**src/rtl/stream_checker_pkg.sv**
```systemverilog
// stream_checker_pkg: shared state encoding and constants for the stream checker sink.
package stream_checker_pkg;
  typedef enum logic [1:0] {IDLE, DELAY, ACTIVE, FINISH} state_t;
  localparam int DEF_PERIOD_W = 16;
  localparam logic [31:0] NO_ERR_IDX = 32'hFFFFFFFF;
endpackage

```
**src/rtl/stream_checker_pattern_timer.sv**
```systemverilog
// stream_checker_pattern_timer: Generator-compatible delay/phase/iteration schedule for sink units.
module stream_checker_pattern_timer import stream_checker_pkg::*; #(parameter int PERIOD_W = DEF_PERIOD_W) (
  input  logic                clk,
  input  logic                rst,
  input  logic                run,
  input  logic [31:0]         iterations,
  input  logic [31:0]         delay0,
  input  logic [PERIOD_W-1:0] period,
  input  logic [PERIOD_W-1:0] duty,
  output logic                sample_en,
  output logic                period_end,
  output logic                pass_end
);
  state_t state_q, state_d;
  logic [31:0] iters_q, iters_d, delay_q, delay_d, dcnt_q, dcnt_d, iter_q, iter_d;
  logic [PERIOD_W-1:0] per_q, per_d, duty_q, duty_d, phase_q, phase_d;
  logic degen;
  assign sample_en  = state_q == ACTIVE && phase_q < duty_q;
  assign period_end = state_q == ACTIVE && phase_q == per_q - 1'b1;
  assign pass_end   = state_q == FINISH;
  always_comb begin
    per_d   = run ? period : per_q;
    duty_d  = run ? (duty < period ? duty : period) : duty_q;
    iters_d = run ? iterations : iters_q;
    delay_d = run ? delay0 : delay_q;
    degen   = iters_d == '0 || per_d == '0;
    dcnt_d  = run ? '0 : dcnt_q + 32'(state_q == DELAY);
    phase_d = run || period_end ? '0 : phase_q + PERIOD_W'(state_q == ACTIVE);
    iter_d  = run ? '0 : iter_q + 32'(period_end);
    state_d = state_q;
    if (run)
      state_d = delay0 != '0 ? DELAY : degen ? FINISH : ACTIVE;
    else
      case (state_q)
        DELAY:   if (dcnt_q == delay_q - 1) state_d = degen ? FINISH : ACTIVE;
        ACTIVE:  if (period_end && iter_q == iters_q - 1) state_d = FINISH;
        FINISH:  state_d = IDLE;
        default: state_d = IDLE;
      endcase
  end
  always_ff @(posedge clk or negedge rst)
    if (!rst) begin
      state_q <= IDLE;
      iters_q <= '0;
      delay_q <= '0;
      dcnt_q  <= '0;
      iter_q  <= '0;
      per_q   <= '0;
      duty_q  <= '0;
      phase_q <= '0;
    end else begin
      state_q <= state_d;
      iters_q <= iters_d;
      delay_q <= delay_d;
      dcnt_q  <= dcnt_d;
      iter_q  <= iter_d;
      per_q   <= per_d;
      duty_q  <= duty_d;
      phase_q <= phase_d;
    end
endmodule

```
**config.mk**
```make
export PLATFORM = ihp-sg13g2
export DESIGN_NAME = stream_checker_pattern_timer
export DESIGN_NICKNAME = d
export VERILOG_FILES = /design/src/rtl/stream_checker_pkg.sv /design/src/rtl/stream_checker_pattern_timer.sv
export SDC_FILE = /design/constraint.sdc
export NUM_CORES = 1
export LEC_CHECK = 0
export BUFFER_PORTS_ARGS = -buffer_cell sg13g2_buf_2
export CORE_MARGIN = 20
export CORE_UTILIZATION = 34
export CTS_CLUSTER_SIZE = 6
export DETAILED_ROUTE_END_ITERATION = 7
export PLACE_DENSITY = 0.57
export SLEW_MARGIN = 20
export SYNTH_ARGS = -nofsm -noshare
export SYNTH_HDL_FRONTEND = slang
export SYNTH_SLANG_ARGS = --single-unit
export TNS_END_PERCENT = 10
```
**constraint.sdc**
```tcl
create_clock -name clk -period 2.4 [get_ports clk]
set_input_delay 0.12 -clock clk [delete_from_list [all_inputs] [get_ports clk]]
set_output_delay 0.12 -clock clk [all_outputs]
set_load 0.01 [all_outputs]
```
# Word-level counts from Yosys, hierarchy flattened
# Cells that the tools add are included.
# op_classes
n_shift,0
n_addsub,6
bitwise,0
magnitude_cmp,2
n_div,0
n_reduce_logical,9
n_eq_ne,8
mul,0
n_mux,12
# op_table
op,n
two-way mux 32 bit,3
adder 32 x 1 -> 32 bit,2
equality test 32 bit,2
"subtractor 32 x 1 -> 32 bit, second input constant",2
two-way mux 16 bit,3
zero test 32 bit,1
< comparator 16 bit,2
nonzero test 32 bit,1
adder 16 x 1 -> 16 bit,1
equality test 16 bit,1
zero test 16 bit,1
"subtractor 16 x 1 -> 16 bit, second input constant",1
two-way mux 2 bit,4
"!= test 3 x 2 -> 1 bit, second input constant",2
"equality test 2 bit, second input constant",2
one-hot mux 2 bit (2 select lines),1
logical AND 1 bit,3
"equality test 2 x 1 -> 1 bit, second input constant",1
logical OR 1 bit,2
AND reduction 2 bit,1
two-way mux 1 bit,1
# totals
wordCells,45
n_memories,0
regBits,178
rom_bits,0
ram_bits,0
output_inout_bits,3
input_bits,99
latchBits,0

# Longest topological paths before layout
# Gate-level depths: netlist (run 1).
# logic_depth
ltp_word,7
mapped_depth,12
ltp_nobuf,8

# Least setup slack after synthesis (run 1)
# OpenSTA, ideal clock, no wires.
# synth_timing
path_type,register to register
startpoint,register iter_q[6]
endpoint,register iter_q[29]
setup_time_ps,118
required_time_ps,2282
path_stages_with_launch,13
arrival_ps,1616
path_slack_ps,666
cell_sequence,dfrbpq_1 > buf_2 > nand4_1 > buf_2 > nor4_1 > and3_1 > and3_1 > and3_1 > buf_2 > and3_1 > buf_8 > nand4_1 > mux2_1
# synth_via
elab_chain_len,2
# synth_lines
element,line_no,rtl
start: declaration,stream_checker_pattern_timer.sv:15,"logic [31:0] iters_q, iters_d, delay_q, delay_d, dcnt_q, dcnt_d, iter_q, iter_d;"
start signal: assignment,stream_checker_pattern_timer.sv:56,iter_q <= iter_d;
adder 32 x 1 -> 32 bit,stream_checker_pattern_timer.sv:29,iter_d = run ? '0 : iter_q + 32'(period_end);
two-way mux 32 bit,stream_checker_pattern_timer.sv:29,
net iter_d[29],stream_checker_pattern_timer.sv:15,
# The timed path passes the listed nets, and every way through them passes these cells.
# A chain may end at the register's enable or synchronous reset.

# Worst setup path after layout (run 1)
# layout_timing
startpoint,register per_q[2]
endpoint,output period_end
# layout_via
elab_chain_len,3
# layout_lines
element,line_no,rtl
start: declaration,stream_checker_pattern_timer.sv:16,"logic [PERIOD_W-1:0] per_q, per_d, duty_q, duty_d, phase_q, phase_d;"
start signal: assignment,stream_checker_pattern_timer.sv:57,per_q <= per_d;
subtractor 16 x 1 -> 16 bit,stream_checker_pattern_timer.sv:19,assign period_end = state_q == ACTIVE && phase_q == per_q - 1'b1;
equality test 16 bit,stream_checker_pattern_timer.sv:19,
logical AND 1 bit,stream_checker_pattern_timer.sv:19,
end: declaration,stream_checker_pattern_timer.sv:11,"output logic period_end,"
# Every way passes these cells.

==> results of run 1 <==
==> path summary, 6_finish.rpt <==
kind                            start          end  slack, ns  cells past startpoint
setup / recovery             per_q[2]   period_end       0.15                      7
setup reg to reg             per_q[2]   iter_q[10]       0.32                      9
hold reg to reg            duty_q[15]   duty_q[15]       0.33                      2
max in group asynchronous         rst   delay_q[5]       1.68                      4
hold / removal                    run  iters_q[14]       0.03                      2
min in group asynchronous         rst   dcnt_q[20]       0.14                      2
==> per-stage QoR <==
step                      utilization [%]  worst slack (ns)  instance area [µm²]  cells
after CTS                           40.00            0.1106                25390   1647
after detailed placement            35.47            0.3144                22510   1505
after global placement              35.47            0.3245                22510   1505
final                               40.02            0.1479                25400   1648
after floorplan                         -            0.6659                22030   1437
after global routing                40.02          0.006573                25400   1648
==> cell type report <==
cell class                      instances  share of cell area [%]
Clock inverter                         14                  0.3000
Clock buffer                           49                   5.921
Multi-Input combinational cell       1061                   46.41
Sequential cell                       178                   34.33
Inverter                               61                   1.307
Timing Repair Buffer                  285                   11.74
==> cell usage after synthesis (all sizes together) (13+ instances only) <==
cell	n	area, µm²
dfrbpq	178	8720
nor3	54	526.2
nand3	46	417.3
buf	137	1194
nand2b	29	263.1
inv	61	332.0
mux2	101	1833
a21oi	55	499.0
and4	36	522.5
nor4	66	751.2
xor2	55	798.3
nand2	80	591.5
nand4	48	522.5
a22oi	15	162.7
o21ai	57	517.1
nor2b	70	635.0
nand3b	14	177.8
xnor2	71	1031
and3	18	228.6
nor2	131	950.7
a221oi	13	188.7
or4	13	188.7
and2	30	272.2
a21o	38	482.6
==> logic make-up after synthesis <==
family	Yosys count	synth area share, %
muxes	101	8.317
AOI/OAI and AO/OA	178	8.397
and+or+nand+nor	656	28.48
DFF	178	39.58
xor gates and xnor gates	126	8.301
buffers and inverters	198	6.925
==> cells in the final DEF (no fill, tap or decap), drive strengths merged, types with 46 or more instances in the layout <==
master,instances
nand3,46
dlygate4sd3,80
buf,254
o21ai,57
nand4,48
inv,75
nor2b,70
nor3,54
mux2,101
nand2,80
nor2,131
dfrbpq,178
a21oi,55
xor2,55
xnor2,71
nor4,66
==> what timing repair did <==
| item | CTS | global route |
|---|---|---|
| setup buffers | 0 | 0 |
| hold buffers | 79 | 1 |
| resized for setup | 0 | 0 |
| hold endpoints to repair | 79 | 1 |
| setup endpoints to repair | 0 | 0 |
==> metal layers <==
| layer | vias up | track usage, % |
|---|---|---|
| Metal3 | 208 | 11.61 |
| Metal1 | 5539 | - |
| Metal5 | - | 0 |
| Metal4 | 10 | 0.05457 |
| Metal2 | 4914 | 17.65 |
==> power groups by stage <==
stage	combinational (mW)	sequential, mW	clock (mW)
2_1_floorplan	0.516	4.27	0
3_3_place_gp	0.670	4.35	0
3_5_place_dp	0.681	4.36	0
4_1_cts	0.767	4.32	3.02
5_1_grt	0.843	4.34	3.15
6_report	0.768	4.33	2.98
==> registers in the layout, summed over array words and instances, names as in the netlist <==
signal	flops
phase_q	16
iter_q	32
dcnt_q	32
delay_q	32
iters_q	32
duty_q	16
state_q	2
per_q	16
==> impl_metrics.toml, run 1 <==
[critical_path]
path_cells = "nor3_2 > nand3_1 > or3_1 > mux2_1 > or4_1 > nor3_1 > buf_2"
crit_path_top_delay_cell = "nor3_1"
path_buf_inv = 1
path_delay_family = "simple AND/OR/NAND/NOR gates"
end_kind = "output port"
slowest_delay_ns = 0.38
critPathRequiredTime_ns = 2.28
arrival_ns = 2.13
critPathKind = "reg -> out"
startpoint_type = "flop"
critPathMaxFanout = 8

[synthesis]
syn_area_mm2 = 0.02203
netlist-cell-type-count = 34
seq_area_frac_synth_pct = 39.58
ys_ff_latch = 178
syn_inst = 1437
synth_top_flop_cell = "dfrbpq_1"
syn_nets = 1536
synth_warnings = 1
avgSynthCellArea_um2 = 15.33

[timing]
finalHoldViolCount = 0
fin_hold_ws_ns = 0.03384
drv_fanout = 1
clock_skew_ns = 0.007512
grt_setup_unrepaired = "false"
min_period_ns = 2.252
fin_setup_tns_ns = 0
finalSetupViolCount = 0
slew_viol_final = 0
fmax_mhz = 444.0
max_slew_margin_pct = 81.14
tightest_slew_ns = 0.4730
period_share_pct = 93.84

[power_and_ir_drop]
switching_power_mw = 1.492
pwr-share-comb_pct = 9.5
finalPower_mw = 8.073
intPower_mw = 6.578
powerDensity_mw_per_mm2 = 317.8
p_clk_share_pct = 36.9
p_leak_nw = 2523
ir_drop_mv = 3.892
sequentialPowerShare_pct = 53.6
swShare_pct = 18.49

[layout]
ff_latch_area_mm2 = 0.008720
multi_input_area_mm2 = 0.01179
fin_nets = 1735
areaGrowthSynthToFinish_pct = 15.28
fillers = 3923
antennaDiodeCount = 0
drive_above_1_share_pct = 9.951

[drt]
top_layer = "Metal5"
drt-initial-drc-count = 501
wl_metal4_um = 938
route.metal3.wl_um = 21100
drc = 0
num_vias = 10670
drt_wl_total_um = 47290
avgRoutedWirePerCell_um = 28.70
drt_first_pass_iters = 5
routedLengthmetal2_um = 25190
ant_nets = 0
viasPerCell = 6.475

[worst_hold_path]
hold_class = "in -> reg"

[clock_network]
ctsRootBufferMaster = "buf_8"
cts_buffers = 49
clk_pin_slew_ns = 0.03
clock_sinks = 178
clk_latency_ns = 0.38
h-tree-depth = 5
cts_tree = "built"
cts_buffer_depth = 3

[place]
place.gp.congestion = 0.5107
io_buffers = 101
dp_hpwl_um = 36920

[floorplanning]
rows = 66
core_area_mm2 = 0.06347
nWellTaps = 0
die-area_mm2 = 0.08677
die_y_um = 294.6
die_w_um = 294.6
start_util_pct = 34.72
ios = 102

[outcome]
status = "complete, but fails checks"
violations = "max-fanout violations"

[global_route]
grt_overflow = 0
antenna_found_initial = 0
grt_max_degree = 17
track_usage_pct = 7.180
grt_pass1_vias = 10980
grt_pass1_wl_um = 73790

[flow_run]
drv_cap = 0
(Power assumes the default switching activity.)
==> inputs of run 2 (changes only) <==
- CORE_ASPECT_RATIO: not set -> 0.7
==> impl_metrics.toml, run 2 (same netlist as run 1, synthesis figures left out) <==
[outcome]
status = "complete, but fails checks"
violations = "max-fanout violations"

[place]
dp_hpwl_um = 38320
io_buffers = 101
placed_cell_area_mm2 = 0.02254
place.gp.congestion = 0.5033
pre_cts_ws_ns = 0.3197

[power_and_ir_drop]
intPower_mw = 7.532
p_clk_share_pct = 45.0
powerDensity_mw_per_mm2 = 360.0
p_leak_nw = 2501
switching_power_mw = 1.680
ir_drop_mv = 6.754
pwr-share-comb_pct = 7.9
swShare_pct = 18.23
sequentialPowerShare_pct = 47.0

[timing]
slew_viol_final = 0
fmax_mhz = 471.5
finalHoldViolCount = 0
min_period_ns = 2.121
fin_hold_ws_ns = 0.03399
finalSetupViolCount = 0
drv_fanout = 1
tightest_slew_ns = 0.4627
fin_setup_tns_ns = 0
clock_skew_ns = 0.01014
grt_setup_unrepaired = "false"
max_slew_margin_pct = 81.55
period_share_pct = 88.38
fin_ws_ns = 0.2790

[drt]
routedLengthmetal2_um = 23870
route.metal3.wl_um = 23450
ant_nets = 0
wl_metal4_um = 850
drc = 0
drt-initial-drc-count = 440
drt_wl_total_um = 48170
viasPerCell = 6.467
num_vias = 10460
avgRoutedWirePerCell_um = 29.79
drt_first_pass_iters = 4

[critical_path]
crit_path_top_delay_cell = "nor4_2"
critPathRequiredTime_ns = 2.57
critPathMaxFanout = 8
slowest_delay_ns = 0.28
end_kind = "flop"
startpoint_type = "flop"
critPathKind = "reg -> reg"
path_cells = "nor3_2 > nand3_1 > or3_1 > mux2_1 > nor4_2 > buf_1 > buf_1 > nand4_1 > xor2_1 > nor2_1"
reg2reg_slack_ns = 0.28
arrival_ns = 2.29
crit_top_cell = "buf_1"

[clock_network]
clk_latency_ns = 0.30
ctsRootBufferMaster = "buf_16"
cts_tree = "built"
cts_buffer_depth = 3
post_cts.repair.setup_buffers = 0
clock_sinks = 178
h-tree-depth = 5
cts_buffers = 49
clk_pin_slew_ns = 0.02

[layout]
areaGrowthSynthToFinish_pct = 16.15
final_cell_mix = "dfrbpq_1, nor2_1, buf_2"
antennaDiodeCount = 0
drive_above_1_share_pct = 10.33
final_area_mm2 = 0.02559
fin_nets = 1704
layout_commonest_cell = "dfrbpq_1"

[floorplanning]
rows = 55
nWellTaps = 0
die_y_um = 253.0
ios = 102
start_util_pct = 34.88
core_area_mm2 = 0.06317
die-area_mm2 = 0.08710
die_w_um = 344.3

[global_route]
grt_pass1_wl_um = 75690
grt_max_degree = 17
antenna_found_initial = 0
grt_overflow = 0
grt_pass1_vias = 11080
track_usage_pct = 7.260

[flow_run]
drv_cap = 0

[worst_hold_path]
hold_class = "in -> reg"
-- run 2: cell types whose count changed in the layout (fill, tap and decap cells not counted) --
cell / delta
buf_16: +33
buf_2: +3
buf_8: -33
dlygate4sd3_1: -34
-- run 2: metal layers --
layer / part of all wire [%] / vias to the layer above / track usage (%)
Metal5: 0 / - / 0
Metal2: 50 / 4826 / 16.27
Metal4: 1.8 / 0 / 0.04811
Metal3: 49 / 159 / 12.98
Metal1: - / 5472 / -
-- run 2: stage by stage --
step	instances	power [mW]	util [%]
6_report	1617	9.214	40.51
5_1_grt	1617	9.466	40.51
4_1_cts	1617	9.240	40.51
3_5_place_dp	1508	5.040	35.69
3_3_place_gp	1508	5.026	35.69
2_1_floorplan	1437	4.789	-
-- run 2: repair_timing --
action                                 CTS  global route
gates resized for setup                  0             0
hold buffers                            46             0
endpoints found under the hold margin   46             0
-- run 2: final cells by class --
type                            instances  area [µm²]
Clock buffer                           49        2223
Clock inverter                         14       76.20
Fill cell                            3892       37580
Inverter                               61       332.0
Multi-Input combinational cell       1061       11790
Sequential cell                       178        8720
Timing Repair Buffer                  254        2453
-- run 2: final timing paths --
check	cells past startpoint	start	to
max	10	per_q[2]	iter_q[15]
min	2	iterations[6]	iters_q[6]
max reg2reg	10	per_q[2]	iter_q[15]
min reg2reg	2	duty_q[15]	duty_q[15]
max in group asynchronous	4	rst	duty_q[4]
min in group asynchronous	1	rst	dcnt_q[21]
-- run 2: critical path, delay by kind of cell, from the launching register on --
family	cells	cell delay (ns)
xor+xnor	1	0.13
mux	1	0.15
flops	1	0.25
simple gates	6	1.07
buf+inv	2	0.40
-- run 2: power groups by stage --
stage / combinational [mW] / sequential (mW) / clock, mW
global route: 0.809 / 4.36 / 4.30
finish: 0.732 / 4.33 / 4.15
global placement: 0.671 / 4.35 / 0
CTS: 0.730 / 4.33 / 4.18
floorplan: 0.516 / 4.27 / 0
detailed placement: 0.680 / 4.36 / 0
==> inputs of run 3 (changes only) <==
- PLACE_DENSITY: 0.57 -> 0.62
==> impl_metrics.toml, run 3 (same netlist as run 1, synthesis figures left out) <==
[timing]
min_period_ns = 2.143
max_slew_margin_pct = 80.66
fin_ws_ns = 0.2570
clock_skew_ns = 0.01273
finalSetupViolCount = 0
finalHoldViolCount = 0
drv_fanout = 1
slew_viol_final = 0
fmax_mhz = 466.6
fin_setup_tns_ns = 0
grt_setup_unrepaired = "false"
fin_hold_ws_ns = 0.04676
tightest_slew_ns = 0.4850
period_share_pct = 89.29

[clock_network]
ctsRootBufferMaster = "buf_16"
h-tree-depth = 5
clock_sinks = 178
cts_resized = 0
cts_tree = "built"
clk_latency_ns = 0.30
cts_buffers = 49
clk_pin_slew_ns = 0.02
cts_buffer_depth = 3

[power_and_ir_drop]
p_clk_share_pct = 45.0
ir_drop_mv = 7.164
swShare_pct = 18.28
sequentialPowerShare_pct = 46.9
finalPower_mw = 9.233
switching_power_mw = 1.688
p_leak_nw = 2505
intPower_mw = 7.543
powerDensity_mw_per_mm2 = 358.2
pwr-share-comb_pct = 8.1

[critical_path]
critPathKind = "reg -> reg"
end_kind = "flop"
rr_startpoint = "iters_q[8]"
startpoint_type = "flop"
critPathMaxFanout = 6
reg2reg_slack_ns = 0.26
timing.rr.end = "state_q[0]"
critPathRequiredTime_ns = 2.55
path_cells = "nor3_1 > nand4_1 > buf_2 > buf_1 > nand3b_1 > nor4_1 > nor3_1 > nor4_1 > nand4_1 > a21oi_1"
slowest_delay_ns = 0.26
reg2reg_depth = 10
arrival_ns = 2.30
crit_path_top_delay_cell = "nor3_1"

[flow_run]
drv_cap = 0

[layout]
fillers = 3833
final_cell_mix = "dfrbpq_1, nor2_1, buf_2"
layout_commonest_cell = "dfrbpq_1"
areaGrowthSynthToFinish_pct = 16.99
fin_nets = 1714
drive_above_1_share_pct = 10.08
antennaDiodeCount = 0

[drt]
drt-initial-drc-count = 450
num_vias = 10580
avgRoutedWirePerCell_um = 29.02
top_layer = "Metal5"
drt_wl_total_um = 47210
routedLengthmetal2_um = 23530
viasPerCell = 6.500
wl_metal4_um = 1242
ant_nets = 0
route.metal3.wl_um = 22420
drc = 0
drt_first_pass_iters = 6

[global_route]
track_usage_pct = 6.984
grt_max_degree = 17
grt_pass1_wl_um = 73250
grt_overflow = 0
grt_pass1_vias = 10920
antenna_found_initial = 0

[floorplanning]
die-area_mm2 = 0.08710
die_y_um = 253.0
ios = 102
rows = 55
nWellTaps = 0
start_util_pct = 34.88
core_area_mm2 = 0.06317
die_w_um = 344.3

[place]
io_buffers = 101
place.gp.congestion = 0.5094
dp_hpwl_um = 36340
pre_cts_ws_ns = 0.2809

[outcome]
violations = "max-fanout violations"
status = "complete, but fails checks"

[worst_hold_path]
hold_path_depth = 2
holdPathEnd = "iters_q[5]"
hp-start = "iterations[5]"
hold_class = "in -> reg"
==> run 3: cell types whose count changed in the layout (fill, tap and decap cells not counted) <==
cell,before,now
buf_2,106,103
dlygate4sd3_1,46,59
==> run 3: power groups by stage <==
stage / combinational (mW) / clock, mW / sequential, mW
global route: 0.818 / 4.32 / 4.35
finish: 0.745 / 4.16 / 4.33
CTS: 0.735 / 4.17 / 4.33
floorplan: 0.516 / 0 / 4.27
detailed placement: 0.678 / 0 / 4.36
global placement: 0.663 / 0 / 4.35
==> run 3: what timing repair did <==
action                                  4_1_cts  5_1_grt
endpoints found under the setup margin        0        1
hold buffers                                 53        6
setup buffers                                 0        2
endpoints found under the hold margin        53        6
==> run 3: final cells by class <==
class | instances | area [µm²] | share of cell area (%)
clock buffer | 49 | 2223 | 8.623
clock inverter | 14 | 76.20 | 0.2956
inverter | 61 | 332.0 | 1.288
multi-input combinational | 1061 | 11790 | 45.73
sequential | 178 | 8720 | 33.83
timing repair buffer | 264 | 2638 | 10.23
==> run 3: metal layers <==
layer / track usage (%) / up-vias
Metal1: - / 5496
Metal2: 15.86 / 4842
Metal3: 12.25 / 236
Metal4: 0.1299 / 2
Metal5: 0 / -
==> run 3: how the worst max path moves through the flow <==
stage	startpoint	end	slack [ns]	cells past startpoint
after floorplan	iter_q[6]	iter_q[29]	0.67	12
after global placement	per_q[2]	iter_q[15]	0.33	10
after detailed placement	per_q[2]	iter_q[15]	0.28	10
after CTS	iters_q[8]	state_q[0]	0.20	9
after global routing	per_q[6]	iter_q[15]	0.06	10
final	iters_q[8]	state_q[0]	0.26	10
==> run 3: worst max-delay path, delay by kind of cell (launching register included) <==
kind | cells | cell delay (ns)
buffers and inverters | 2 | 0.24
DFF | 1 | 0.24
and+or+nand+nor | 7 | 1.40
AOI/OAI and AO/OA | 1 | 0.12
==> run 3: stage by stage <==
step	utilization, %	instance area (µm²)	cells
after floorplan	-	22030	1437
after global placement	35.62	22500	1503
after detailed placement	35.62	22500	1503
after CTS	40.63	25660	1619
after global routing	40.81	25780	1627
final	40.81	25780	1627
